`src/rtl/bus_if_pkg.sv`:
```
// Shared types for the burst bus interface: FSM states and the bus_state phase-code layout.
package bus_if_pkg;

   typedef enum logic [1:0] {
      ST_IDLE = 2'd0,
      ST_ADDR = 2'd1,
      ST_DATA = 2'd2
   } state_t;

   localparam int   BS_PREFIX_BIT  = 2;
   localparam int   BS_LAST_BIT    = 1;
   localparam int   BS_WRITE_BIT   = 0;
   localparam logic BS_ADDR_PREFIX = 1'b0;
   localparam logic BS_DATA_PREFIX = 1'b1;

   // Returns {found, index} of the lowest set mask bit at or above 'from'.
   function automatic logic [2:0] first_set(input logic [3:0] mask, input logic [2:0] from);
      logic [2:0] r;
      r = '0;
      for (int k = 3; k >= 0; k--) begin
         if (mask[k] && (3'(k) >= from)) r = {1'b1, 2'(k)};
      end
      return r;
   endfunction

endpackage

```
`src/rtl/bus_addr_shadow.sv`:
```
// Tracks the address the peripheral currently holds and flags which address bytes must be resent.
module bus_addr_shadow
   import bus_if_pkg::*;
#(
   parameter int ADDR_BYTES = 2
)(
   input  logic                    clk,
   input  logic                    rst_n,
   input  logic [8*ADDR_BYTES-1:0] cmp_addr,
   input  logic                    cmp_io,
   output logic [ADDR_BYTES-1:0]   send_mask,
   input  logic                    update,
   input  logic [8*ADDR_BYTES-1:0] upd_addr,
   input  logic [1:0]              upd_len,
   input  logic                    upd_io,
   input  logic                    invalidate
);

   localparam int AW = 8 * ADDR_BYTES;

   logic [AW-1:0] shadow_addr;
   logic          shadow_io;
   logic          shadow_valid;
   logic [AW-1:0] next_addr;

   // Peripheral auto-increments once per data byte, wrapping at the address width.
   assign next_addr = upd_addr + AW'(upd_len) + AW'(1);

   always_ff @(posedge clk or negedge rst_n) begin
      if (!rst_n)          shadow_valid <= 1'b0;
      else if (invalidate) shadow_valid <= 1'b0;
      else if (update)     shadow_valid <= 1'b1;
   end

   always_ff @(posedge clk) begin
      if (update) begin
         shadow_addr <= next_addr;
         shadow_io   <= upd_io;
      end
   end

   always_comb begin
      send_mask = '0;
      for (int k = 0; k < ADDR_BYTES; k++) begin
         send_mask[k] = !shadow_valid || (shadow_io != cmp_io) ||
                        (cmp_addr[8*k +: 8] != shadow_addr[8*k +: 8]);
      end
   end

endmodule

```
`src/rtl/bus_if_burst.sv`:
```
// CPU memory port to 8-bit 4-phase req/ack bus bridge with multi-byte bursts and address elision.
module bus_if_burst
   import bus_if_pkg::*;
#(
   parameter int ADDR_BYTES = 2,
   parameter int DATA_BYTES = 4
)(
   input  logic                    clk,
   input  logic                    rst_n,
   input  logic                    bus_handshake_ack,
   output logic                    bus_handshake_req,
   output logic [2:0]              bus_state,
   input  logic [7:0]              bus_data_in,
   output logic [7:0]              bus_data_out,
   output logic                    bus_output_enable,
   output logic                    bus_io,
   input  logic                    memory_read,
   input  logic                    memory_write,
   input  logic [8*ADDR_BYTES-1:0] memory_addr,
   input  logic                    memory_io,
   input  logic [1:0]              memory_len,
   input  logic [8*DATA_BYTES-1:0] memory_wdata,
   output logic [8*DATA_BYTES-1:0] memory_rdata,
   output logic                    memory_done,
   input  logic                    shadow_invalidate
);

   localparam int AW = 8 * ADDR_BYTES;
   localparam int DW = 8 * DATA_BYTES;

   state_t                state, nxt_state;
   logic [1:0]            idx, nxt_idx;
   logic [ADDR_BYTES-1:0] mask_q, cmp_mask, cur_mask;
   logic [AW-1:0]         addr_q, cur_addr;
   logic [DW-1:0]         wdata_q, cur_wdata;
   logic [1:0]            len_q, cur_len;
   logic                  write_q, io_q, cur_write;
   logic                  accept, phase_done, last_data, complete;
   logic [2:0]            hit;
   logic                  drv_oe;
   logic [7:0]            drv_data;
   logic [2:0]            drv_state;

   assign bus_io     = memory_io;
   assign accept     = (state == ST_IDLE) && (memory_read || memory_write) && !memory_done;
   assign phase_done = bus_handshake_req && bus_handshake_ack;
   assign last_data  = (state == ST_DATA) && (idx == len_q);
   assign complete   = phase_done && last_data;

   // In IDLE the first phase is set up straight from the request inputs.
   assign cur_addr  = (state == ST_IDLE) ? memory_addr  : addr_q;
   assign cur_wdata = (state == ST_IDLE) ? memory_wdata : wdata_q;
   assign cur_len   = (state == ST_IDLE) ? memory_len   : len_q;
   assign cur_write = (state == ST_IDLE) ? memory_write : write_q;
   assign cur_mask  = (state == ST_IDLE) ? cmp_mask     : mask_q;

   bus_addr_shadow #(.ADDR_BYTES(ADDR_BYTES)) u_shadow (
      .clk        (clk),
      .rst_n      (rst_n),
      .cmp_addr   (memory_addr),
      .cmp_io     (memory_io),
      .send_mask  (cmp_mask),
      .update     (complete),
      .upd_addr   (addr_q),
      .upd_len    (len_q),
      .upd_io     (io_q),
      .invalidate (shadow_invalidate)
   );

   always_comb begin
      nxt_state = state;
      nxt_idx   = idx;
      hit       = '0;
      if (accept) begin
         hit = first_set(4'(cur_mask), 3'd0);
         if (hit[2]) begin
            nxt_state = ST_ADDR;
            nxt_idx   = hit[1:0];
         end else begin
            nxt_state = ST_DATA;
            nxt_idx   = 2'd0;
         end
      end else if (phase_done) begin
         case (state)
            ST_ADDR: begin
               hit = first_set(4'(mask_q), {1'b0, idx} + 3'd1);
               if (hit[2]) begin
                  nxt_idx = hit[1:0];
               end else begin
                  nxt_state = ST_DATA;
                  nxt_idx   = 2'd0;
               end
            end
            ST_DATA: begin
               if (idx == len_q) begin
                  nxt_state = ST_IDLE;
                  nxt_idx   = 2'd0;
               end else begin
                  nxt_idx = idx + 2'd1;
               end
            end
            default: ;
         endcase
      end
   end

   // Bus drive values follow the next phase so they are already stable when req rises.
   always_comb begin
      drv_oe    = 1'b0;
      drv_data  = '0;
      drv_state = '0;
      case (nxt_state)
         ST_ADDR: begin
            drv_oe                   = 1'b1;
            drv_state[BS_PREFIX_BIT] = BS_ADDR_PREFIX;
            drv_state[1:0]           = nxt_idx;
            for (int k = 0; k < ADDR_BYTES; k++) begin
               if (nxt_idx == 2'(k)) drv_data = cur_addr[8*k +: 8];
            end
         end
         ST_DATA: begin
            drv_oe                   = cur_write;
            drv_state[BS_PREFIX_BIT] = BS_DATA_PREFIX;
            drv_state[BS_LAST_BIT]   = (nxt_idx == cur_len);
            drv_state[BS_WRITE_BIT]  = cur_write;
            for (int k = 0; k < DATA_BYTES; k++) begin
               if (cur_write && (nxt_idx == 2'(k))) drv_data = cur_wdata[8*k +: 8];
            end
         end
         default: ;
      endcase
   end

   always_ff @(posedge clk or negedge rst_n) begin
      if (!rst_n) begin
         state             <= ST_IDLE;
         idx               <= '0;
         mask_q            <= '0;
         bus_handshake_req <= 1'b0;
         memory_done       <= 1'b0;
         memory_rdata      <= '0;
         bus_output_enable <= 1'b0;
         bus_data_out      <= '0;
         bus_state         <= '0;
      end else begin
         state             <= nxt_state;
         idx               <= nxt_idx;
         bus_output_enable <= drv_oe;
         bus_data_out      <= drv_data;
         bus_state         <= drv_state;
         memory_done       <= complete;
         if (accept) mask_q <= cmp_mask;
         // req only rises once the peripheral has released ack from the previous phase.
         if (phase_done)
            bus_handshake_req <= 1'b0;
         else if (!bus_handshake_req && !bus_handshake_ack && (state != ST_IDLE))
            bus_handshake_req <= 1'b1;
         if (accept) begin
            for (int k = 0; k < DATA_BYTES; k++) begin
               if (2'(k) > memory_len) memory_rdata[8*k +: 8] <= '0;
            end
         end
         if (phase_done && (state == ST_DATA) && !write_q) begin
            for (int k = 0; k < DATA_BYTES; k++) begin
               if (idx == 2'(k)) memory_rdata[8*k +: 8] <= bus_data_in;
            end
         end
      end
   end

   always_ff @(posedge clk) begin
      if (accept) begin
         addr_q  <= memory_addr;
         wdata_q <= memory_wdata;
         len_q   <= memory_len;
         write_q <= memory_write;
         io_q    <= memory_io;
      end
   end

endmodule

```
`config.mk`:
```
export PLATFORM = ihp-sg13g2
export DESIGN_NAME = bus_if_burst
export DESIGN_NICKNAME = d
export VERILOG_FILES = /design/src/rtl/bus_if_pkg.sv /design/src/rtl/bus_addr_shadow.sv /design/src/rtl/bus_if_burst.sv
export SDC_FILE = /design/constraint.sdc
export NUM_CORES = 1
export LEC_CHECK = 0
export ABC_CLOCK_PERIOD_IN_PS = 1600
export BUFFER_PORTS_ARGS = -buffer_cell sg13g2_buf_2
export CAP_MARGIN = 15
export CORE_MARGIN = 17
export CORE_UTILIZATION = 30
export CTS_BUF_LIST = sg13g2_buf_16
export CTS_CLUSTER_DIAMETER = 30
export CTS_CLUSTER_SIZE = 6
export DETAILED_ROUTE_END_ITERATION = 10
export PLACE_DENSITY = 0.53
export SETUP_SLACK_MARGIN = 0.02
export SYNTH_ARGS = -nofsm -noshare
export SYNTH_HDL_FRONTEND = slang
export SYNTH_SLANG_ARGS = --single-unit
```
`constraint.sdc`:
```
create_clock -name clk -period 1.6 [get_ports clk]
set_input_delay 0.4 -clock clk [delete_from_list [all_inputs] [get_ports clk]]
set_output_delay 0.4 -clock clk [all_outputs]
set_load 0.1 [all_outputs]
```
`ihp-sg13g2_excerpts/config.mk`:
```
# Excerpt of ihp-sg13g2/config.mk
# The design's config.mk overrides what is set with ?=.
export DONT_USE_CELLS += \
sg13g2_lgcp_1 \
sg13g2_sighold \
sg13g2_slgcp_1 \
sg13g2_dfrbp_2
export CORE_MARGIN ?= 17.5
export PLACE_DENSITY ?= 0.65
export MIN_ROUTING_LAYER    ?= Metal2
export MAX_ROUTING_LAYER    ?= Metal5
```
`ihp-sg13g2_excerpts/tech.lef`:
```
# Excerpt of ihp-sg13g2/lef/sg13g2_tech.lef
LAYER Metal1
  TYPE ROUTING ;
  DIRECTION HORIZONTAL ;
  PITCH 0.42 ;
  WIDTH 0.16 ;
END Metal1
LAYER Metal2
  TYPE ROUTING ;
  DIRECTION VERTICAL ;
  PITCH 0.48 ;
  WIDTH 0.20 ;
END Metal2
LAYER Metal3
  TYPE ROUTING ;
  DIRECTION HORIZONTAL ;
  PITCH 0.42 ;
  WIDTH 0.20 ;
END Metal3
LAYER Metal4
  TYPE ROUTING ;
  DIRECTION VERTICAL ;
  PITCH 0.48 ;
  WIDTH 0.20 ;
END Metal4
LAYER Metal5
  TYPE ROUTING ;
  DIRECTION HORIZONTAL ;
  PITCH 0.42 ;
  WIDTH 0.20 ;
END Metal5
# Excerpt of ihp-sg13g2/lef/sg13g2_stdcell.lef
SITE CoreSite
  CLASS CORE ;
  SIZE 0.48 BY 3.78 ;
END CoreSite
```
`ihp-sg13g2_excerpts/setRC.tcl`:
```
# Excerpt of ihp-sg13g2/setRC.tcl
# kohm/um and pF/um, for estimates until the routed wires are extracted.
set_layer_rc -layer Metal2 -resistance 2.53519E-03 -capacitance 1.69121E-04
set_layer_rc -layer Metal3 -resistance 1.54329E-03 -capacitance 1.82832E-04
set_layer_rc -layer Metal4 -resistance 6.31424E-04 -capacitance 1.66454E-04
set_layer_rc -layer Metal5 -resistance 6.84051E-04 -capacitance 8.57431E-05
set_wire_rc -signal -resistance 2.07259E-03 -capacitance 1.73072E-04
set_wire_rc -clock -resistance 2.48603E-03 -capacitance 1.44812E-04
```
`ihp-sg13g2_excerpts/cells.lib`:
```
/* Parts of the Liberty data used for synthesis and timing (excerpt, values as in the source).
   Cells: for some kinds of gate, the type with the most instances after synthesis of the first run.
   It also covers part of the worst setup path after layout of the first run. Delay tables are given
   for some arcs of that path, cut to the rows and columns near its slews and loads. Where several
   tables fit an arc's edges, the slowest sets its delay; tables that set no delay on this path are
   left out. Everything else is left out. */
/* ihp-sg13g2/lib/sg13g2_stdcell_typ_1p20V_25C.lib */
library (sg13g2_stdcell_typ_1p20V_25C) {
  delay_model : table_lookup;
  capacitive_load_unit (1,pf);
  leakage_power_unit : "1pW";
  time_unit : "1ns";
  voltage_unit : "1V";
  nom_temperature : 25;
  nom_voltage : 1.2;
  operating_conditions (sg13g2_stdcell_typ_1p20V_25C) {
    process : 1;
    temperature : 25;
    voltage : 1.2;
  }
  lu_table_template (TIMING_DELAY_7x7ds1) {
    variable_1 : input_net_transition;
    variable_2 : total_output_net_capacitance;
  }
  cell (sg13g2_a22oi_1) {
    area : 10.8486;
    pin (Y) {
      direction : "output";
      function : "!((A1*A2)+(B1*B2))";
      timing () {
        related_pin : "B2";
        timing_sense : negative_unate;
        timing_type : combinational;
        when : "(A1 * !A2)";
        cell_fall (TIMING_DELAY_7x7ds1) {
          index_1 ("0.0186, 0.0966");
          index_2 ("0.001, 0.0234, 0.039");
          values ( \
            "0.0346027, 0.128508, 0.192537", \
            "0.0598503, 0.170419, 0.23514" \
          );
        }
      }
    }
    pin (A1) {
      direction : "input";
      capacitance : 0.00310361;
    }
    pin (A2) {
      direction : "input";
      capacitance : 0.00309569;
    }
    pin (B1) {
      direction : "input";
      capacitance : 0.00303787;
    }
    pin (B2) {
      direction : "input";
      capacitance : 0.00301539;
    }
  }
  cell (sg13g2_buf_4) {
    area : 14.5152;
    pin (X) {
      direction : "output";
      function : "A";
      timing () {
        related_pin : "A";
        timing_sense : positive_unate;
        timing_type : combinational;
        cell_fall (TIMING_DELAY_7x7ds1) {
          index_1 ("0.0186, 0.0966");
          index_2 ("0.001, 0.0936");
          values ( \
            "0.0624446, 0.126646", \
            "0.0998451, 0.165055" \
          );
        }
      }
    }
    pin (A) {
      direction : "input";
      capacitance : 0.00370215;
    }
  }
  cell (sg13g2_dfrbpq_1) {
    area : 48.9888;
    cell_leakage_power : 510.516;
    pin (Q) {
      direction : "output";
      function : "IQ";
    }
    pin (CLK) {
      direction : "input";
      capacitance : 0.00276968;
    }
    pin (D) {
      direction : "input";
      capacitance : 0.00141962;
    }
    pin (RESET_B) {
      direction : "input";
      capacitance : 0.00508666;
    }
    ff (IQ,IQN) {
      clear : "RESET_B'";
      clocked_on : "CLK";
      next_state : "D";
    }
  }
  cell (sg13g2_nand2_1) {
    area : 7.2576;
    cell_leakage_power : 81.2456;
    pin (Y) {
      direction : "output";
      function : "!(A*B)";
    }
    pin (A) {
      direction : "input";
      capacitance : 0.00288593;
    }
    pin (B) {
      direction : "input";
      capacitance : 0.00297812;
    }
  }
  cell (sg13g2_nand4_1) {
    area : 10.8864;
    pin (Y) {
      direction : "output";
      function : "!(A*B*C*D)";
      timing () {
        related_pin : "B";
        timing_sense : negative_unate;
        timing_type : combinational;
        cell_rise (TIMING_DELAY_7x7ds1) {
          index_1 ("0.0186, 0.0966");
          index_2 ("0.001, 0.0234, 0.039");
          values ( \
            "0.0312434, 0.0946567, 0.137975", \
            "0.059887, 0.138172, 0.182566" \
          );
        }
      }
    }
    pin (A) {
      direction : "input";
      capacitance : 0.00287103;
    }
    pin (B) {
      direction : "input";
      capacitance : 0.00301034;
    }
    pin (C) {
      direction : "input";
      capacitance : 0.00302907;
    }
    pin (D) {
      direction : "input";
      capacitance : 0.00299934;
    }
  }
  cell (sg13g2_nor4_2) {
    area : 21.7728;
    pin (Y) {
      direction : "output";
      function : "!(A+B+C+D)";
      timing () {
        related_pin : "D";
        timing_sense : negative_unate;
        timing_type : combinational;
        cell_rise (TIMING_DELAY_7x7ds1) {
          index_1 ("0.0186, 0.0966, 0.174, 0.3294, 0.6408");
          index_2 ("0.001, 0.0468");
          values ( \
            "0.0622659, 0.339914", \
            "0.0865372, 0.365531", \
            "0.10441, 0.392836", \
            "0.129409, 0.45039", \
            "0.166101, 0.55329" \
          );
        }
      }
    }
    pin (A) {
      direction : "input";
      capacitance : 0.00575888;
    }
    pin (B) {
      direction : "input";
      capacitance : 0.00571716;
    }
    pin (C) {
      direction : "input";
      capacitance : 0.00567206;
    }
    pin (D) {
      direction : "input";
      capacitance : 0.00553397;
    }
  }
  cell (sg13g2_o21ai_1) {
    area : 9.072;
    cell_leakage_power : 126.64;
    pin (Y) {
      direction : "output";
      function : "!((A1+A2)*B1)";
      timing () {
        related_pin : "B1";
        timing_sense : negative_unate;
        timing_type : combinational;
        when : "(!A1 * A2)";
        cell_fall (TIMING_DELAY_7x7ds1) {
          index_1 ("0.0186, 0.0966");
          index_2 ("0.001, 0.0234");
          values ( \
            "0.0305325, 0.125421", \
            "0.0513187, 0.164905" \
          );
        }
      }
    }
    pin (A1) {
      direction : "input";
      capacitance : 0.00337155;
    }
    pin (A2) {
      direction : "input";
      capacitance : 0.0033406;
    }
    pin (B1) {
      direction : "input";
      capacitance : 0.00320963;
    }
  }
  cell (sg13g2_xnor2_1) {
    area : 14.5152;
    pin (Y) {
      direction : "output";
      function : "!(A^B)";
      timing () {
        related_pin : "A";
        timing_sense : non_unate;
        timing_type : combinational;
        cell_rise (TIMING_DELAY_7x7ds1) {
          index_1 ("0.0186, 0.0966");
          index_2 ("0.001, 0.0234, 0.039");
          values ( \
            "0.0543961, 0.186415, 0.276347", \
            "0.0819378, 0.218583, 0.308879" \
          );
        }
      }
    }
    pin (A) {
      direction : "input";
      capacitance : 0.00562179;
    }
    pin (B) {
      direction : "input";
      capacitance : 0.00508831;
    }
  }
}
```
* After elaboration in Yosys (flattened, before gate mapping) *
Index checks and enable logic that the tools add are counted.

word-level totals
  register bits after elaboration = 122
  input bits = 65
  output and inout port bits = 47
  word-level logic and storage cells = 120

operators by class
  add/subtract/negate cells = 4
  order comparisons = 5
  equality and inequality tests = 15
  multiplexer cells = 47
  reduce and logical (&&, ||, !) cells = 31

operators by type and width
  cell                                                                  count
  8-bit 2-to-1 mux                                                      13
  32-bit 2-to-1 mux                                                     2
  2-bit 2-to-1 mux                                                      12
  24-bit 2-to-1 mux                                                     1
  3-bit 2-to-1 mux                                                      8
  16-bit by 1-bit adder with 16-bit output, second input constant       1
  16-bit by 2-bit adder with 16-bit output                              1
  16-bit 2-to-1 mux                                                     1
  8-bit != test                                                         2
  8-bit case mux with 2 select lines                                    1
  1-bit logical AND                                                     15
  2-bit == test, second input constant                                  6
  2-bit by 1-bit == test with 1-bit output, second input constant       4
  2-bit case mux with 2 select lines                                    2
  1-bit by 3-bit >= comparator with 1-bit output, first input constant  2
  2-bit zero test                                                       3
  3-bit case mux with 2 select lines                                    1
  2-bit nonzero test                                                    3
  1-bit zero test                                                       5
  1-bit 2-to-1 mux                                                      5
  2-bit == test                                                         2
  2-bit greater-than comparator, first input constant                   2
  1-bit logical OR                                                      4
  2-bit by 1-bit adder with 3-bit output, second input constant         1
  other kinds (5)                                                       5

* Logic depth before layout (Yosys ltp) *
Gate-level depths: netlist of the first run.

  depth after elaboration = 19
  gate-level depth with buffers = 12
  depth with buffers taken out = 8

* Modules after synthesis *
Synthesis of the first run repeated with hierarchy kept, for this count alone.

unflattened totals
  cells, all modules = 655
  area, all modules = 11804.1 µm²

by module, submodules not included
  module           times used  cells each  area an instance (µm²)  sequential area each (µm²)
  bus_if_burst     1           526         9746.6                  5045.8
  bus_addr_shadow  1           129         2057.5                  881.8

* Worst setup path after synthesis of the first run *
Ideal clock, no wire load.

  path kind = register to register
  start point = register bus_handshake_req
  end point = register bus_data_out[3]
  setup time = 0.133 ns
  data arrival time = 1.621 ns
  required time = 1.467 ns
  path slack = -0.155 ns
  stages on the path, launching flop included = 11
  path buffers = 3
  clock period less this slack = 1.755 ns
  cell sequence = dfrbpq_1 -> nand2_1 -> o21ai_1 -> and2_1 -> a21o_1 -> buf_1 -> buf_2 -> buf_1 -> a21oi_1 -> o21ai_1 -> nand4_1

between the ends
  word-level cells in the longest chain between the ends = 10
  elaborated cells on any way between the ends = 22
  classes of those cells = eq/ne (5); mux (11); reduce/logical (6)

RTL lines
  item                                    line                                      source
  start, declared                         bus_if_burst.sv:11                        output logic bus_handshake_req,
  start signal, assigned                  bus_if_burst.sv:139                       bus_handshake_req <= 1'b0;
  start signal, assigned                  bus_if_burst.sv:155                       bus_handshake_req <= 1'b0;
  start signal, assigned                  bus_if_burst.sv:157                       bus_handshake_req <= 1'b1;
  1-bit logical AND (*)                   bus_if_burst.sv:46                        assign phase_done = bus_handshake_req && bus_handshake_ack;
  2-bit 2-to-1 mux                        bus_if_burst.sv:83                        end else if (phase_done) begin
  2-bit 2-to-1 mux                        bus_if_burst.sv:74                        if (accept) begin
  2-bit zero test                         bus_if_burst.sv:118, bus_if_burst.sv:127
  1-bit logical AND                       bus_if_burst.sv:127                       if (cur_write && (nxt_idx == 2'(k))) drv_data = cur_wdata[8*k +: 8];
  8-bit 2-to-1 mux (4 in series)          bus_if_burst.sv:127
  8-bit case mux with 2 select lines (*)  bus_if_burst.sv:112                       case (nxt_state)
  named net drv_data[3]                   bus_if_burst.sv:41                        logic [7:0] drv_data;
  end signal, assigned                    bus_if_burst.sv:149                       bus_data_out <= drv_data;
  end, declared                           bus_if_burst.sv:14                        output logic [7:0] bus_data_out,

Mark *: on every way through the listed nets, which the timed path passes. The rest lies on a longest branch.
A chain may end at the register's enable or synchronous reset.

* Worst setup path after layout of the first run *
  start point = input port memory_io
  end point = register bus_data_out[3]

between the ends
  word-level cells in the longest chain between the ends = 16
  elaborated cells on any way between the ends = 29
  classes of those cells = eq/ne (6); mux (15); reduce/logical (8)

RTL lines
  item                                    line                                      source
  start, declared                         bus_if_burst.sv:20                        input logic memory_io,
  1-bit != test (*)                       bus_addr_shadow.sv:45                     send_mask[k] = !shadow_valid || (shadow_io != cmp_io) ||
  1-bit logical OR (*)                    bus_addr_shadow.sv:45
  1-bit logical OR                        bus_addr_shadow.sv:45
  2-bit 2-to-1 mux (*)                    bus_if_burst.sv:55                        assign cur_mask = (state == ST_IDLE) ? cmp_mask : mask_q;
  3-bit 2-to-1 mux                        bus_if_pkg.sv:21                          if (mask[k] && (3'(k) >= from)) r = {1'b1, 2'(k)};
  3-bit 2-to-1 mux (*)                    bus_if_pkg.sv:21
  3-bit 2-to-1 mux (*)                    bus_if_burst.sv:74
  2-bit 2-to-1 mux                        bus_if_burst.sv:76                        if (hit[2]) begin
  2-bit 2-to-1 mux                        bus_if_burst.sv:74
  2-bit zero test                         bus_if_burst.sv:118, bus_if_burst.sv:127
  1-bit logical AND                       bus_if_burst.sv:127
  8-bit 2-to-1 mux (4 in series)          bus_if_burst.sv:127
  8-bit case mux with 2 select lines (*)  bus_if_burst.sv:112
  named net drv_data[3]                   bus_if_burst.sv:41

Mark *: on every way through the listed nets, which the timed path passes. The rest lies on a longest branch. The select of a mux whose other input is x is not followed.

* Cells and area after synthesis of the first run, for the excerpt's cell types *
cells by type
  library cell      count  area of all instances (µm²)
  dfrbpq_1          121    5927.6
  nand2_1           78     566.1
  o21ai_1           76     689.5
  xnor2_1           29     420.9
  a22oi_1           18     195.3
  nand4_1           15     163.3
  nor4_2            4      87.1
  buf_4             2      29.0
  other types (23)  319    3171.6
  all cells         662    11250.4

* Slew, load and delay along the final worst setup path of the first run *
With extracted wires. A load is pins plus wire; the timer also models wire resistance, so a delay can differ from the table's value at that load.

start of the path
  path kind = input to register
  arrival at the input port = 0.4000 ns

arcs
  library cell  pins     edge in and out  wire delay to the input (ns)  slew at the input (ns)  fanout  load (pF)  cell delay (ns)
  buf_2         A -> X   fall -> fall     0.0001                        0.0001                  2       0.0096     0.0639
  xnor2_1       A -> Y   fall -> rise     0.0001                        0.0267                  2       0.0159     0.1454
  buf_1         A -> X   rise -> rise     0.0004                        0.1570                  1       0.0064     0.1153
  nand4_1       A -> Y   rise -> fall     0.0001                        0.0397                  2       0.0142     0.1710
  nor4_2        D -> Y   fall -> rise     0.0003                        0.1858                  3       0.0150     0.1952
  buf_1         A -> X   rise -> rise     0.0002                        0.1946                  1       0.0049     0.1194
  a22oi_1       B2 -> Y  rise -> fall     0.0000                        0.0360                  1       0.0044     0.0551
  buf_4         A -> X   fall -> fall     0.0000                        0.0569                  3       0.0190     0.0933
  nor4_2        D -> Y   fall -> rise     0.0002                        0.0297                  1       0.0123     0.1342
  buf_8         A -> X   rise -> rise     0.0002                        0.1618                  8       0.0402     0.1300
  o21ai_1       B1 -> Y  rise -> fall     0.0009                        0.0383                  1       0.0077     0.0656
  nand4_1       B -> Y   fall -> rise     0.0001                        0.0635                  1       0.0047     0.0597

at the end point
  data arrival time = 1.7507 ns
  required time = 1.7592 ns
  path slack = 0.0085 ns

==> results.sh, run 1 <==
export IMPL_start_kind="input port"
export IMPL_stdcell_count=1009
export IMPL_wl_metal2_microns=13990
export IMPL_drt_total_wl_microns=26890
export IMPL_holdBufCountCts=0
export IMPL_slew_viol_final=0
export IMPL_via_per_inst=5.478
export IMPL_numClockSinks=121
export IMPL_yosysSeqAreaShare=0.5269
export IMPL_cts_root_buf="buf_16"
export IMPL_clk_pin_slew_worst_paths_ns=0.02
export IMPL_hold_viol=0
export IMPL_min_to="u_shadow.shadow_valid"
export IMPL_syn_area_sq_um=11250
export IMPL_finalCritPeriodShare=0.9947
export IMPL_seq_power_share=0.376
export IMPL_metal3_length_microns=12580
export IMPL_p_leak_nw=1384
export IMPL_reg2reg_depth=11
export IMPL_finClkSkew_ns=0.004383
export IMPL_required_ns=1.76
export IMPL_maxCapViolations=0
export IMPL_fmax_mhz=628.4
export IMPL_p_switching_mw=4.583
export IMPL_drv_fanout=1
export IMPL_clk_latency_ns=0.28
export IMPL_cts_tree="done"
export IMPL_cts_buffers=49
export IMPL_drt_iter0_drc=283
export IMPL_ys_flop_type="dfrbpq_1"
export IMPL_taps=0
export IMPL_diodes=0
export IMPL_violations="fanout limit"
export IMPL_routedWlPerCell_microns=26.65
export IMPL_yosys_register_bits=121
export IMPL_wl_metal4_microns=310
export IMPL_dieArea_sq_um=51830
export IMPL_r2r_slack_ns=0.009
export IMPL_min_delay_path_depth=2
export IMPL_drtAntennaViolNets=0
export IMPL_fin_tns_setup_ns=0
export IMPL_status="finished, violations left"
export IMPL_yosys_warnings=1
export IMPL_powerDensity_nw_per_um2=1022
export IMPL_p_int_mw=11.93
export IMPL_synth_commonest_cells="dfrbpq_1, nand2_1, o21ai_1, inv_1, a21oi_1"
export IMPL_place_hpwl_microns=21580
export IMPL_synth_top_area_frac=0.5269
export IMPL_dieWidth_microns=227.7
export IMPL_drc_errors=0
export IMPL_antenna_found_initial=0
export IMPL_synth_area_per_cell_sq_um=17.00
export IMPL_cp_end_kind="flop"
export IMPL_r2r_end="bus_data_out[3]"
export IMPL_max_slew_margin=0.9085
export IMPL_area_growth_pct=43.70
export IMPL_setup_viol=0
export IMPL_dr_total_vias=5527
export IMPL_layout_nets=1068
export IMPL_worstSetupPathType="input port to flop"
export IMPL_path_max_fanout=8
export IMPL_first_pass_iters=4
export IMPL_ios=112
export IMPL_place_gp_congestion=0.5047
export IMPL_synth_most_common_cell="dfrbpq_1"
export IMPL_yosysUniqueCellTypes=31
export IMPL_dp_cells=947
export IMPL_hold_start="shadow_invalidate"
export IMPL_worst_pin_slew_ns=0.2294
export IMPL_overflow=0
export IMPL_vdd_drop_max_v=0.01828
export IMPL_pwr_share_comb=0.268
export IMPL_rsz0062_at_grt="yes"
export IMPL_layout_drive_gt1_share=0.2151
export IMPL_holdCritPathClass="input port to flop"
export IMPL_grt_use_total=0.06935
export IMPL_synthCells=662
export IMPL_grt_pass1_wl_microns=40540
export IMPL_coreArea_sq_um=36470
export IMPL_rr_startpoint="u_shadow.shadow_io"
export IMPL_portBuffers=111
export IMPL_clockBufferDepth=3
export IMPL_rows=50
export IMPL_crit_arrival_ns=1.75
export IMPL_synth_top_area_cell="dfrbpq_1"
export IMPL_swShare=0.2775
export IMPL_grt_pass1_vias=5898
export IMPL_synth_area_leaders="dfrbpq_1, mux2_1, o21ai_1, nand2_1, xnor2_1"
export IMPL_clkPwrFrac=0.356
export IMPL_htreeDepth=5
export IMPL_period_needed_ns=1.591
export IMPL_fp_dieH_microns=227.7
export IMPL_grt_max_degree=17
export IMPL_initial_core_util=0.3085
registers in the layout, summed over array words and instances (netlist names):
name / count
write_q: 1
wdata_q: 32
mask_q: 1
bus_data_out: 8
bus_output_enable: 1
bus_state: 3
memory_rdata: 32
u_shadow.shadow_valid: 1
len_q: 2
state: 2
addr_q: 16
u_shadow.shadow_addr: 16
io_q: 1
memory_done: 1
idx: 2
bus_handshake_req: 1
u_shadow.shadow_io: 1
layout by cell type (no fill, tap or decap), types with 2 or more instances in the layout:
master    instances
buf_2           133
dfrbpq_1        119
buf_1           115
nand2_1          77
o21ai_1          76
tiehi            69
inv_1            55
buf_16           49
a21oi_1          46
mux2_1           43
nor2_1           41
xnor2_1          29
a22oi_1          18
nand4_1          15
buf_8            15
and3_1           14
nand3_1          12
nor4_1           11
a221oi_1          9
and2_1            8
or2_1             7
xor2_1            7
buf_4             7
nor4_2            6
nor3_1            6
nand2b_1          4
nor2b_1           3
a21o_1            2
and4_1            2
or3_1             2
dfrbpq_2          2
what timing repair did:
item                                   CTS  global route
endpoints found under the hold margin    0             0
resized for setup                        3             7
setup buffers                            3             2
pin swaps                               14             6
setup endpoints to repair               10            17
final cells by class:
| class | count | area [sq um] |
|---|---|---|
| repair buffers | 270 | 2497 |
| fillers | 2225 | 20300 |
| multi-input cells | 445 | 4717 |
| flip-flops and latches | 121 | 5931 |
| clock buffers | 49 | 2223 |
| clock inverters | 8 | 43.55 |
| inverters | 47 | 255.8 |
| tie cells | 69 | 500.8 |
logic make-up (layout without fill, tap and decap cells):
kind of cell              Yosys count  after routing  synth area share
other                               1             69         0.0006451
and+or+nand+nor                   214            214            0.1698
DFF                               121            121            0.5269
xor gates and xnor gates           36             36           0.04645
buffers and inverters              95            374           0.05612
muxes                              43             43           0.06935
AOI/OAI and AO/OA                 152            152            0.1307
worst max path at each step:
stage                        from              end  cells after the start
4_1_cts        u_shadow.shadow_io  bus_data_out[0]                     11
5_1_grt        u_shadow.shadow_io  bus_data_out[3]                     11
6_report                memory_io  bus_data_out[3]                     12
3_5_place_dp            memory_io  bus_data_out[5]                     10
3_3_place_gp            memory_io  bus_data_out[0]                     11
2_1_floorplan     memory_addr[13]  bus_data_out[4]                      8
layer usage:
metal	GRT usage	share of wire	vias to the layer above
Metal4	0	0.012	0
Metal3	0.1170	0.47	56
Metal1	-	-	2992
Metal2	0.1649	0.52	2479
Metal5	0	0	-
power groups by stage:
stage | Sequential [mW] | Clock, mW | Combinational (mW)
detailed placement | 6.26 | 0 | 4.33
CTS | 6.24 | 5.94 | 4.37
global placement | 6.25 | 0 | 4.32
floorplan | 6.89 | 0 | 2.28
finish | 6.21 | 5.88 | 4.42
global route | 6.34 | 6.09 | 4.80
worst max-delay path, cell delays in order:
cell,delay (ns)
buf_2,0.06
xnor2_1,0.15
buf_1,0.12
nand4_1,0.17
nor4_2,0.20
buf_1,0.12
a22oi_1,0.06
buf_4,0.09
nor4_2,0.13
buf_8,0.13
o21ai_1,0.07
nand4_1,0.06
metrics by stage:
stage	util	power (mW)	instance area, sq um	hold WS (ns)	setup slack, ns
detailed placement	0.3787	10.59	13810	0.2816	-0.3347
finish	0.4433	16.52	16170	0.2475	0.008533
global route	0.4433	17.23	16170	0.2331	-0.1520
global placement	0.3787	10.57	13810	0.2768	-0.2853
floorplan	-	9.169	11760	0.2790	0.03005
CTS	0.4419	16.54	16120	0.2232	-0.02683
Note: power is estimated with default switching activity, not from simulation.
==> run 2, diff against run 1 <==
--- a/config.mk
+++ b/config.mk
@@ -11,11 +11,12 @@
 export CORE_MARGIN = 17
 export CORE_UTILIZATION = 30
 export CTS_BUF_LIST = sg13g2_buf_16
-export CTS_CLUSTER_DIAMETER = 30
+export CTS_CLUSTER_DIAMETER = 150
 export CTS_CLUSTER_SIZE = 6
 export DETAILED_ROUTE_END_ITERATION = 10
-export PLACE_DENSITY = 0.53
+export PLACE_DENSITY_LB_ADDON = 0.05
 export SETUP_SLACK_MARGIN = 0.02
 export SYNTH_ARGS = -nofsm -noshare
 export SYNTH_HDL_FRONTEND = slang
+export SYNTH_HIERARCHICAL = 1
 export SYNTH_SLANG_ARGS = --single-unit
==> run 2 against run 1 <==
Against the previous run: utilization fell by 0.34 points; synthesized cell count down 1.1%; highest routed layer unchanged; the flow finishes with violations (fanout limit, setup timing); count of clock-buffer cells in the layout unchanged; routed wire length rose by 6.8%; total power grew 6.4%; clock power about the same; largest cell class unchanged; first-iteration DRC count down 25%; clock skew increased by 0.0012 ns; worst setup slack worse by 0.12 ns.
==> results.sh, run 2 <==
export IMPL_status="finished, violations left"
export IMPL_violations="fanout limit, setup timing"
export IMPL_hold_start="shadow_invalidate"
export IMPL_stdcell_count=1003
export IMPL_reg_top3="memory_rdata: 32 flops, wdata_q: 32 flops"
export IMPL_synth_most_common_cell="dfrbpq_1"
export IMPL_dr_total_vias=5677
export IMPL_finalCritPeriodShare=1.068
export IMPL_holdCritPathClass="input port to flop"
export IMPL_clockBufferDepth=3
export IMPL_period_needed_ns=1.709
export IMPL_grt_pass1_vias=6194
export IMPL_rsz0062_at_grt="yes"
export IMPL_taps=0
export IMPL_cp_end_kind="flop"
export IMPL_dieArea_sq_um=53990
export IMPL_maxCapViolations=0
export IMPL_p_leak_nw=1457
export IMPL_clk_pin_slew_worst_paths_ns=0.02
export IMPL_setup_viol=8
export IMPL_yosysUniqueCellTypes=34
export IMPL_cts_tree="done"
export IMPL_min_delay_path_depth=2
export IMPL_antenna_found_initial=0
export IMPL_cts_buffers=49
export IMPL_seq_area_sq_um=5929
export IMPL_drt_total_wl_microns=28720
export IMPL_diodes=0
export IMPL_multi_input_area_sq_um=5452
export IMPL_yosys_register_bits=121
export IMPL_dieWidth_microns=232.4
export IMPL_layout_drive_gt1_share=0.2413
export IMPL_drc_errors=0
export IMPL_coreArea_sq_um=38120
export IMPL_grt_max_degree=17
export IMPL_seq_power_share=0.367
export IMPL_synth_top_area_frac=0.5022
export IMPL_start_kind="input port"
export IMPL_synth_top_area_cell="dfrbpq_1"
export IMPL_clkPwrFrac=0.336
export IMPL_place_hpwl_microns=22750
export IMPL_hold_slack_ns=0.2329
export IMPL_hold_viol=0
export IMPL_layout_commonest_cell="buf_2"
export IMPL_fmax_mhz=585.2
export IMPL_via_per_inst=5.660
export IMPL_max_slew_margin=0.8924
export IMPL_crit_arrival_ns=1.88
export IMPL_finClkSkew_ns=0.005543
export IMPL_syn_area_sq_um=11800
export IMPL_grt_use_total=0.07130
export IMPL_setup_slack_ns=-0.1088
export IMPL_overflow=0
export IMPL_yosys_warnings=4
export IMPL_required_ns=1.77
export IMPL_rr_startpoint="u_shadow/shadow_addr[10]"
export IMPL_powerDensity_nw_per_um2=1048
export IMPL_drv_fanout=1
export IMPL_cts_root_buf="buf_16"
export IMPL_ys_flop_type="dfrbpq_1"
export IMPL_synthCells=655
export IMPL_clk_latency_ns=0.28
export IMPL_synth_area_per_cell_sq_um=18.02
export IMPL_worstSetupPathType="input port to flop"
export IMPL_worst_pin_slew_ns=0.2698
export IMPL_path_max_fanout=8
export IMPL_swShare=0.2962
export IMPL_dp_cells=939
export IMPL_portBuffers=111
export IMPL_synth_area_leaders="dfrbpq_1, mux2_1, a221oi_1, xor2_1, a21oi_1"
export IMPL_yosysSeqAreaShare=0.5022
export IMPL_holdBufCountCts=0
export IMPL_drt_iter0_drc=211
export IMPL_min_to="u_shadow/shadow_valid"
export IMPL_place_gp_congestion=0.4827
export IMPL_area_growth_pct=42.07
export IMPL_synth_commonest_cells="dfrbpq_1, mux2_1, buf_1, a21oi_1, o21ai_1"
export IMPL_rows=51
export IMPL_htreeDepth=5
export IMPL_layout_common_cells="buf_2, dfrbpq_1, buf_1"
export IMPL_initial_core_util=0.3096
export IMPL_grt_pass1_wl_microns=44010
export IMPL_numClockSinks=121
export IMPL_fillCellCount=2320
export IMPL_pwr_share_comb=0.296
export IMPL_first_pass_iters=4
export IMPL_p_switching_mw=5.205
export IMPL_r2r_slack_ns=-0.10
export IMPL_routedWlPerCell_microns=28.63
export IMPL_ios=112
export IMPL_drtAntennaViolNets=0
export IMPL_layout_nets=1063
export IMPL_slew_viol_final=0
export IMPL_reg2reg_depth=11
export IMPL_p_int_mw=12.37
export IMPL_vdd_drop_max_v=0.01457
export IMPL_r2r_end="bus_data_out[5]"
export IMPL_fp_dieH_microns=232.4
-- run 2: cell count changes after synthesis, moves of 12 or more --
| cell | previous run | this run |
|---|---|---|
| and3_1 | 14 | 2 |
| and2_1 | 9 | 36 |
| xnor2_1 | 29 | 13 |
| nand3_1 | 12 | 28 |
| nand2_1 | 78 | 33 |
| nand4_1 | 15 | 3 |
| o21ai_1 | 76 | 37 |
| xor2_1 | 7 | 25 |
| inv_1 | 47 | 24 |
| a221oi_1 | 9 | 33 |
| mux2_1 | 43 | 80 |
-- run 2: logic make-up (layout without fill, tap and decap cells) --
logic type / after synthesis / count (layout) / share of synthesized area
and+or+nand+nor: 214 / 214 / 0.1649
AOI/OAI and AO/OA: 124 / 124 / 0.1142
DFF: 121 / 121 / 0.5022
muxes: 80 / 80 / 0.1230
buffers and inverters: 76 / 357 / 0.04780
xor gates and xnor gates: 38 / 38 / 0.04673
other: 2 / 69 / 0.001230
-- run 2: worst max-delay path by stage --
stage | start | to | cells past startpoint | slack (ns)
after floorplan | memory_addr[5] | bus_data_out[0] | 9 | -0.16
after global placement | memory_addr[9] | bus_data_out[0] | 12 | -0.54
after detailed placement | memory_addr[0] | bus_data_out[5] | 11 | -0.56
after CTS | u_shadow/shadow_addr[11] | bus_data_out[2] | 10 | -0.14
after global routing | u_shadow/shadow_addr[4] | bus_data_out[5] | 11 | -0.22
final | memory_addr[4] | bus_data_out[5] | 12 | -0.11
-- run 2: area by class of cell --
cell class / count / area share
multi-input cells: 456 / 0.3251
inverters: 24 / 0.007898
clock buffers: 49 / 0.1325
clock inverters: 7 / 0.002272
flip-flops and latches: 121 / 0.3536
tie cells: 69 / 0.02986
repair buffers: 277 / 0.1488
-- run 2: power groups by stage --
stage	clock [mW]	sequential, mW	combinational (mW)
after floorplan	0	7.54	2.44
after global placement	0	6.47	5.09
after detailed placement	0	6.50	5.11
after CTS	5.98	6.47	5.23
after global routing	6.15	6.58	5.66
final	5.91	6.46	5.20
-- run 2: metrics by stage --
stage / worst slack, ns / total power, mW / util / TNS, ns / cell area (sq um)
global placement: -0.5449 / 11.57 / 0.3735 / -6.849 / 14240
CTS: -0.1351 / 17.68 / 0.4388 / -0.8721 / 16730
finish: -0.1088 / 17.57 / 0.4399 / -0.7992 / 16770
detailed placement: -0.5638 / 11.61 / 0.3735 / -6.961 / 14240
global route: -0.2199 / 18.39 / 0.4399 / -1.592 / 16770
floorplan: -0.1635 / 9.986 / - / -1.307 / 12290
-- run 2: routing by layer --
layer	up-vias	wire [microns]	GRT usage
Metal4	0	193	0
Metal3	45	13650	0.1233
Metal5	-	0	0
Metal2	2577	14880	0.1662
Metal1	3055	-	-
-- run 2: worst max-delay path: stages --
cell and delay [ns]:
buf_2 0.07, xor2_1 0.11, nor4_2 0.19, nand3_1 0.11
buf_4 0.10, or4_1 0.21, a221oi_1 0.16, buf_2 0.13
nand2b_1 0.08, buf_8 0.10, a221oi_1 0.09, or3_1 0.12
-- run 2: timing repair --
action / 4_1_cts / 5_1_grt
pin swaps: 18 / 9
resized for setup: 17 / 6
setup endpoints to repair: 11 / 11
hold endpoints to repair: 0 / 0
setup buffers: 7 / 2
==> run 3, diff against run 2 <==
--- a/config.mk
+++ b/config.mk
@@ -8,8 +8,7 @@
 export ABC_CLOCK_PERIOD_IN_PS = 1600
 export BUFFER_PORTS_ARGS = -buffer_cell sg13g2_buf_2
 export CAP_MARGIN = 15
-export CORE_MARGIN = 17
-export CORE_UTILIZATION = 30
+export CORE_UTILIZATION = 35
 export CTS_BUF_LIST = sg13g2_buf_16
 export CTS_CLUSTER_DIAMETER = 150
 export CTS_CLUSTER_SIZE = 6
==> run 3 against run 2 <==
Against the previous run: clock skew rose by 0.020 ns; sequential power increased by 0.8%; via count decreased by 0.58%; fmax down 2.3%; critical path type unchanged; largest cell class unchanged; the run still ends with fanout limit, setup timing unresolved; sequential share of layout area rose by 0.29 points; hold slack better by 0.0058 ns.
==> results.sh, run 3 (synthesis results as in run 2) <==
export IMPL_htreeDepth=5
export IMPL_place_hpwl_microns=21840
export IMPL_clk_latency_ns=0.30
export IMPL_drt_total_wl_microns=27690
export IMPL_p_leak_nw=1166
export IMPL_wl_metal2_microns=14540
export IMPL_dieWidth_microns=218.7
export IMPL_fp_dieH_microns=218.7
export IMPL_drc_errors=0
export IMPL_crit_arrival_ns=1.93
export IMPL_reg_top3="memory_rdata: 32 flops, wdata_q: 32 flops"
export IMPL_holdCritPathClass="input port to flop"
export IMPL_wl_metal4_microns=199
export IMPL_worstSetupPathType="input port to flop"
export IMPL_vdd_drop_max_v=0.01524
export IMPL_layout_common_cells="buf_2, dfrbpq_1, buf_1"
export IMPL_initial_core_util=0.3548
export IMPL_reg2reg_depth=10
export IMPL_cts_tree="done"
export IMPL_area_growth_pct=41.01
export IMPL_slew_viol_final=0
export IMPL_hold_start="shadow_invalidate"
export IMPL_place_gp_congestion=0.4809
export IMPL_r2r_end="bus_data_out[0]"
export IMPL_clk_pin_slew_worst_paths_ns=0.02
export IMPL_layout_nets=1042
export IMPL_violations="fanout limit, setup timing"
export IMPL_taps=0
export IMPL_layout_drive_gt1_share=0.2383
export IMPL_antenna_found_initial=0
export IMPL_cp_end_kind="flop"
export IMPL_period_needed_ns=1.749
export IMPL_status="finished, violations left"
export IMPL_worst_pin_slew_ns=0.2824
export IMPL_min_delay_path_depth=2
export IMPL_drtAntennaViolNets=0
export IMPL_numClockSinks=121
export IMPL_fillCellCount=1922
export IMPL_grt_use_total=0.07863
export IMPL_setup_slack_ns=-0.1493
export IMPL_grt_pass1_vias=6152
export IMPL_start_kind="input port"
export IMPL_design_area_sq_um=16650
export IMPL_max_slew_margin=0.8874
export IMPL_clockBufferDepth=3
export IMPL_finalPower_mw=17.52
export IMPL_finalCritPeriodShare=1.093
export IMPL_required_ns=1.78
export IMPL_drt_iter0_drc=366
export IMPL_coreArea_sq_um=33270
export IMPL_grt_pass1_wl_microns=42790
export IMPL_maxCapViolations=0
export IMPL_path_max_fanout=8
export IMPL_layout_commonest_cell="buf_2"
export IMPL_post_place_ws_ns=-0.5395
export IMPL_portBuffers=111
export IMPL_place_area_sq_um=14140
export IMPL_r2r_slack_ns=-0.15
export IMPL_holdBufCountCts=0
export IMPL_hold_viol=0
export IMPL_overflow=0
export IMPL_diodes=0
export IMPL_critPathLaunch="memory_addr[12]"
export IMPL_via_per_inst=5.747
export IMPL_dieArea_sq_um=47810
export IMPL_metal3_length_microns=12960
export IMPL_first_pass_iters=4
export IMPL_rr_startpoint="u_shadow/shadow_addr[15]"
export IMPL_rows=48
export IMPL_drv_fanout=1
export IMPL_min_to="u_shadow/shadow_valid"
export IMPL_dr_total_vias=5644
export IMPL_cts_root_buf="buf_16"
export IMPL_fmax_mhz=571.6
export IMPL_cts_buffers=49
export IMPL_grt_max_degree=17
export IMPL_rsz0062_at_grt="yes"
export IMPL_routedWlPerCell_microns=28.20
export IMPL_powerDensity_nw_per_um2=1053
export IMPL_ios=112
export IMPL_finClkSkew_ns=0.02554
export IMPL_setup_viol=8
==> run 3: cell types whose count changed in the layout (fill, tap and decap cells not counted), sizes merged <==
cell  before  now
buf      326  305
==> run 3: how the worst max path moves through the flow <==
stage                           end  cells past startpoint
global route        bus_data_out[2]                     10
global placement    bus_data_out[4]                     13
finish              bus_data_out[0]                     11
floorplan           bus_data_out[0]                      9
CTS                 bus_data_out[4]                     10
detailed placement  bus_data_out[4]                     13
==> run 3: what timing repair did <==
action / 4_1_cts / 5_1_grt
pin swaps: 18 / 15
resized for setup: 18 / 8
setup endpoints to repair: 12 / 14
setup buffers: 5 / 3
==> run 3: cell type report <==
| class | count | area (sq um) | area share |
|---|---|---|---|
| tie cells | 69 | 500.8 | 0.03009 |
| inverters | 24 | 136.1 | 0.008175 |
| flip-flops and latches | 121 | 5933 | 0.3564 |
| repair buffers | 256 | 2395 | 0.1439 |
| clock buffers | 49 | 2223 | 0.1335 |
| multi-input cells | 456 | 5420 | 0.3256 |
| clock inverters | 7 | 38.10 | 0.002289 |
==> run 3: per-stage QoR <==
step | cells | utilization | hold WS (ns) | TNS (ns)
2_1_floorplan | 722 | - | 0.2792 | -1.307
3_3_place_gp | 918 | 0.4249 | 0.2767 | -8.012
3_5_place_dp | 919 | 0.4251 | 0.2811 | -9.163
4_1_cts | 980 | 0.4983 | 0.2090 | -0.9006
5_1_grt | 982 | 0.5003 | 0.1691 | -1.463
6_report | 982 | 0.5003 | 0.2388 | -0.9765
==> run 3: routing by layer <==
metal / up-vias / GRT usage / part of all wire
Metal1: 3009 / - / -
Metal2: 2576 / 0.1862 / 0.52
Metal3: 59 / 0.1333 / 0.47
Metal4: 0 / 0 / 0.0072
Metal5: - / 0 / 0
==> run 3: critical path, cell delays in order <==
cell	delay, ns
buf_2	0.07
xor2_1	0.11
nor4_2	0.21
nand3_1	0.14
buf_4	0.11
or4_1	0.21
a221oi_1	0.17
buf_2	0.13
nand2_2	0.11
a221oi_1	0.16
or3_1	0.13
==> run 3: where the power goes <==
part	total, mW	switching (mW)	internal (mW)
logic	5.10	3.07	2.04
registers	6.51	0.601	5.91
clock network	5.91	1.47	4.44
total	17.5	5.14	12.4
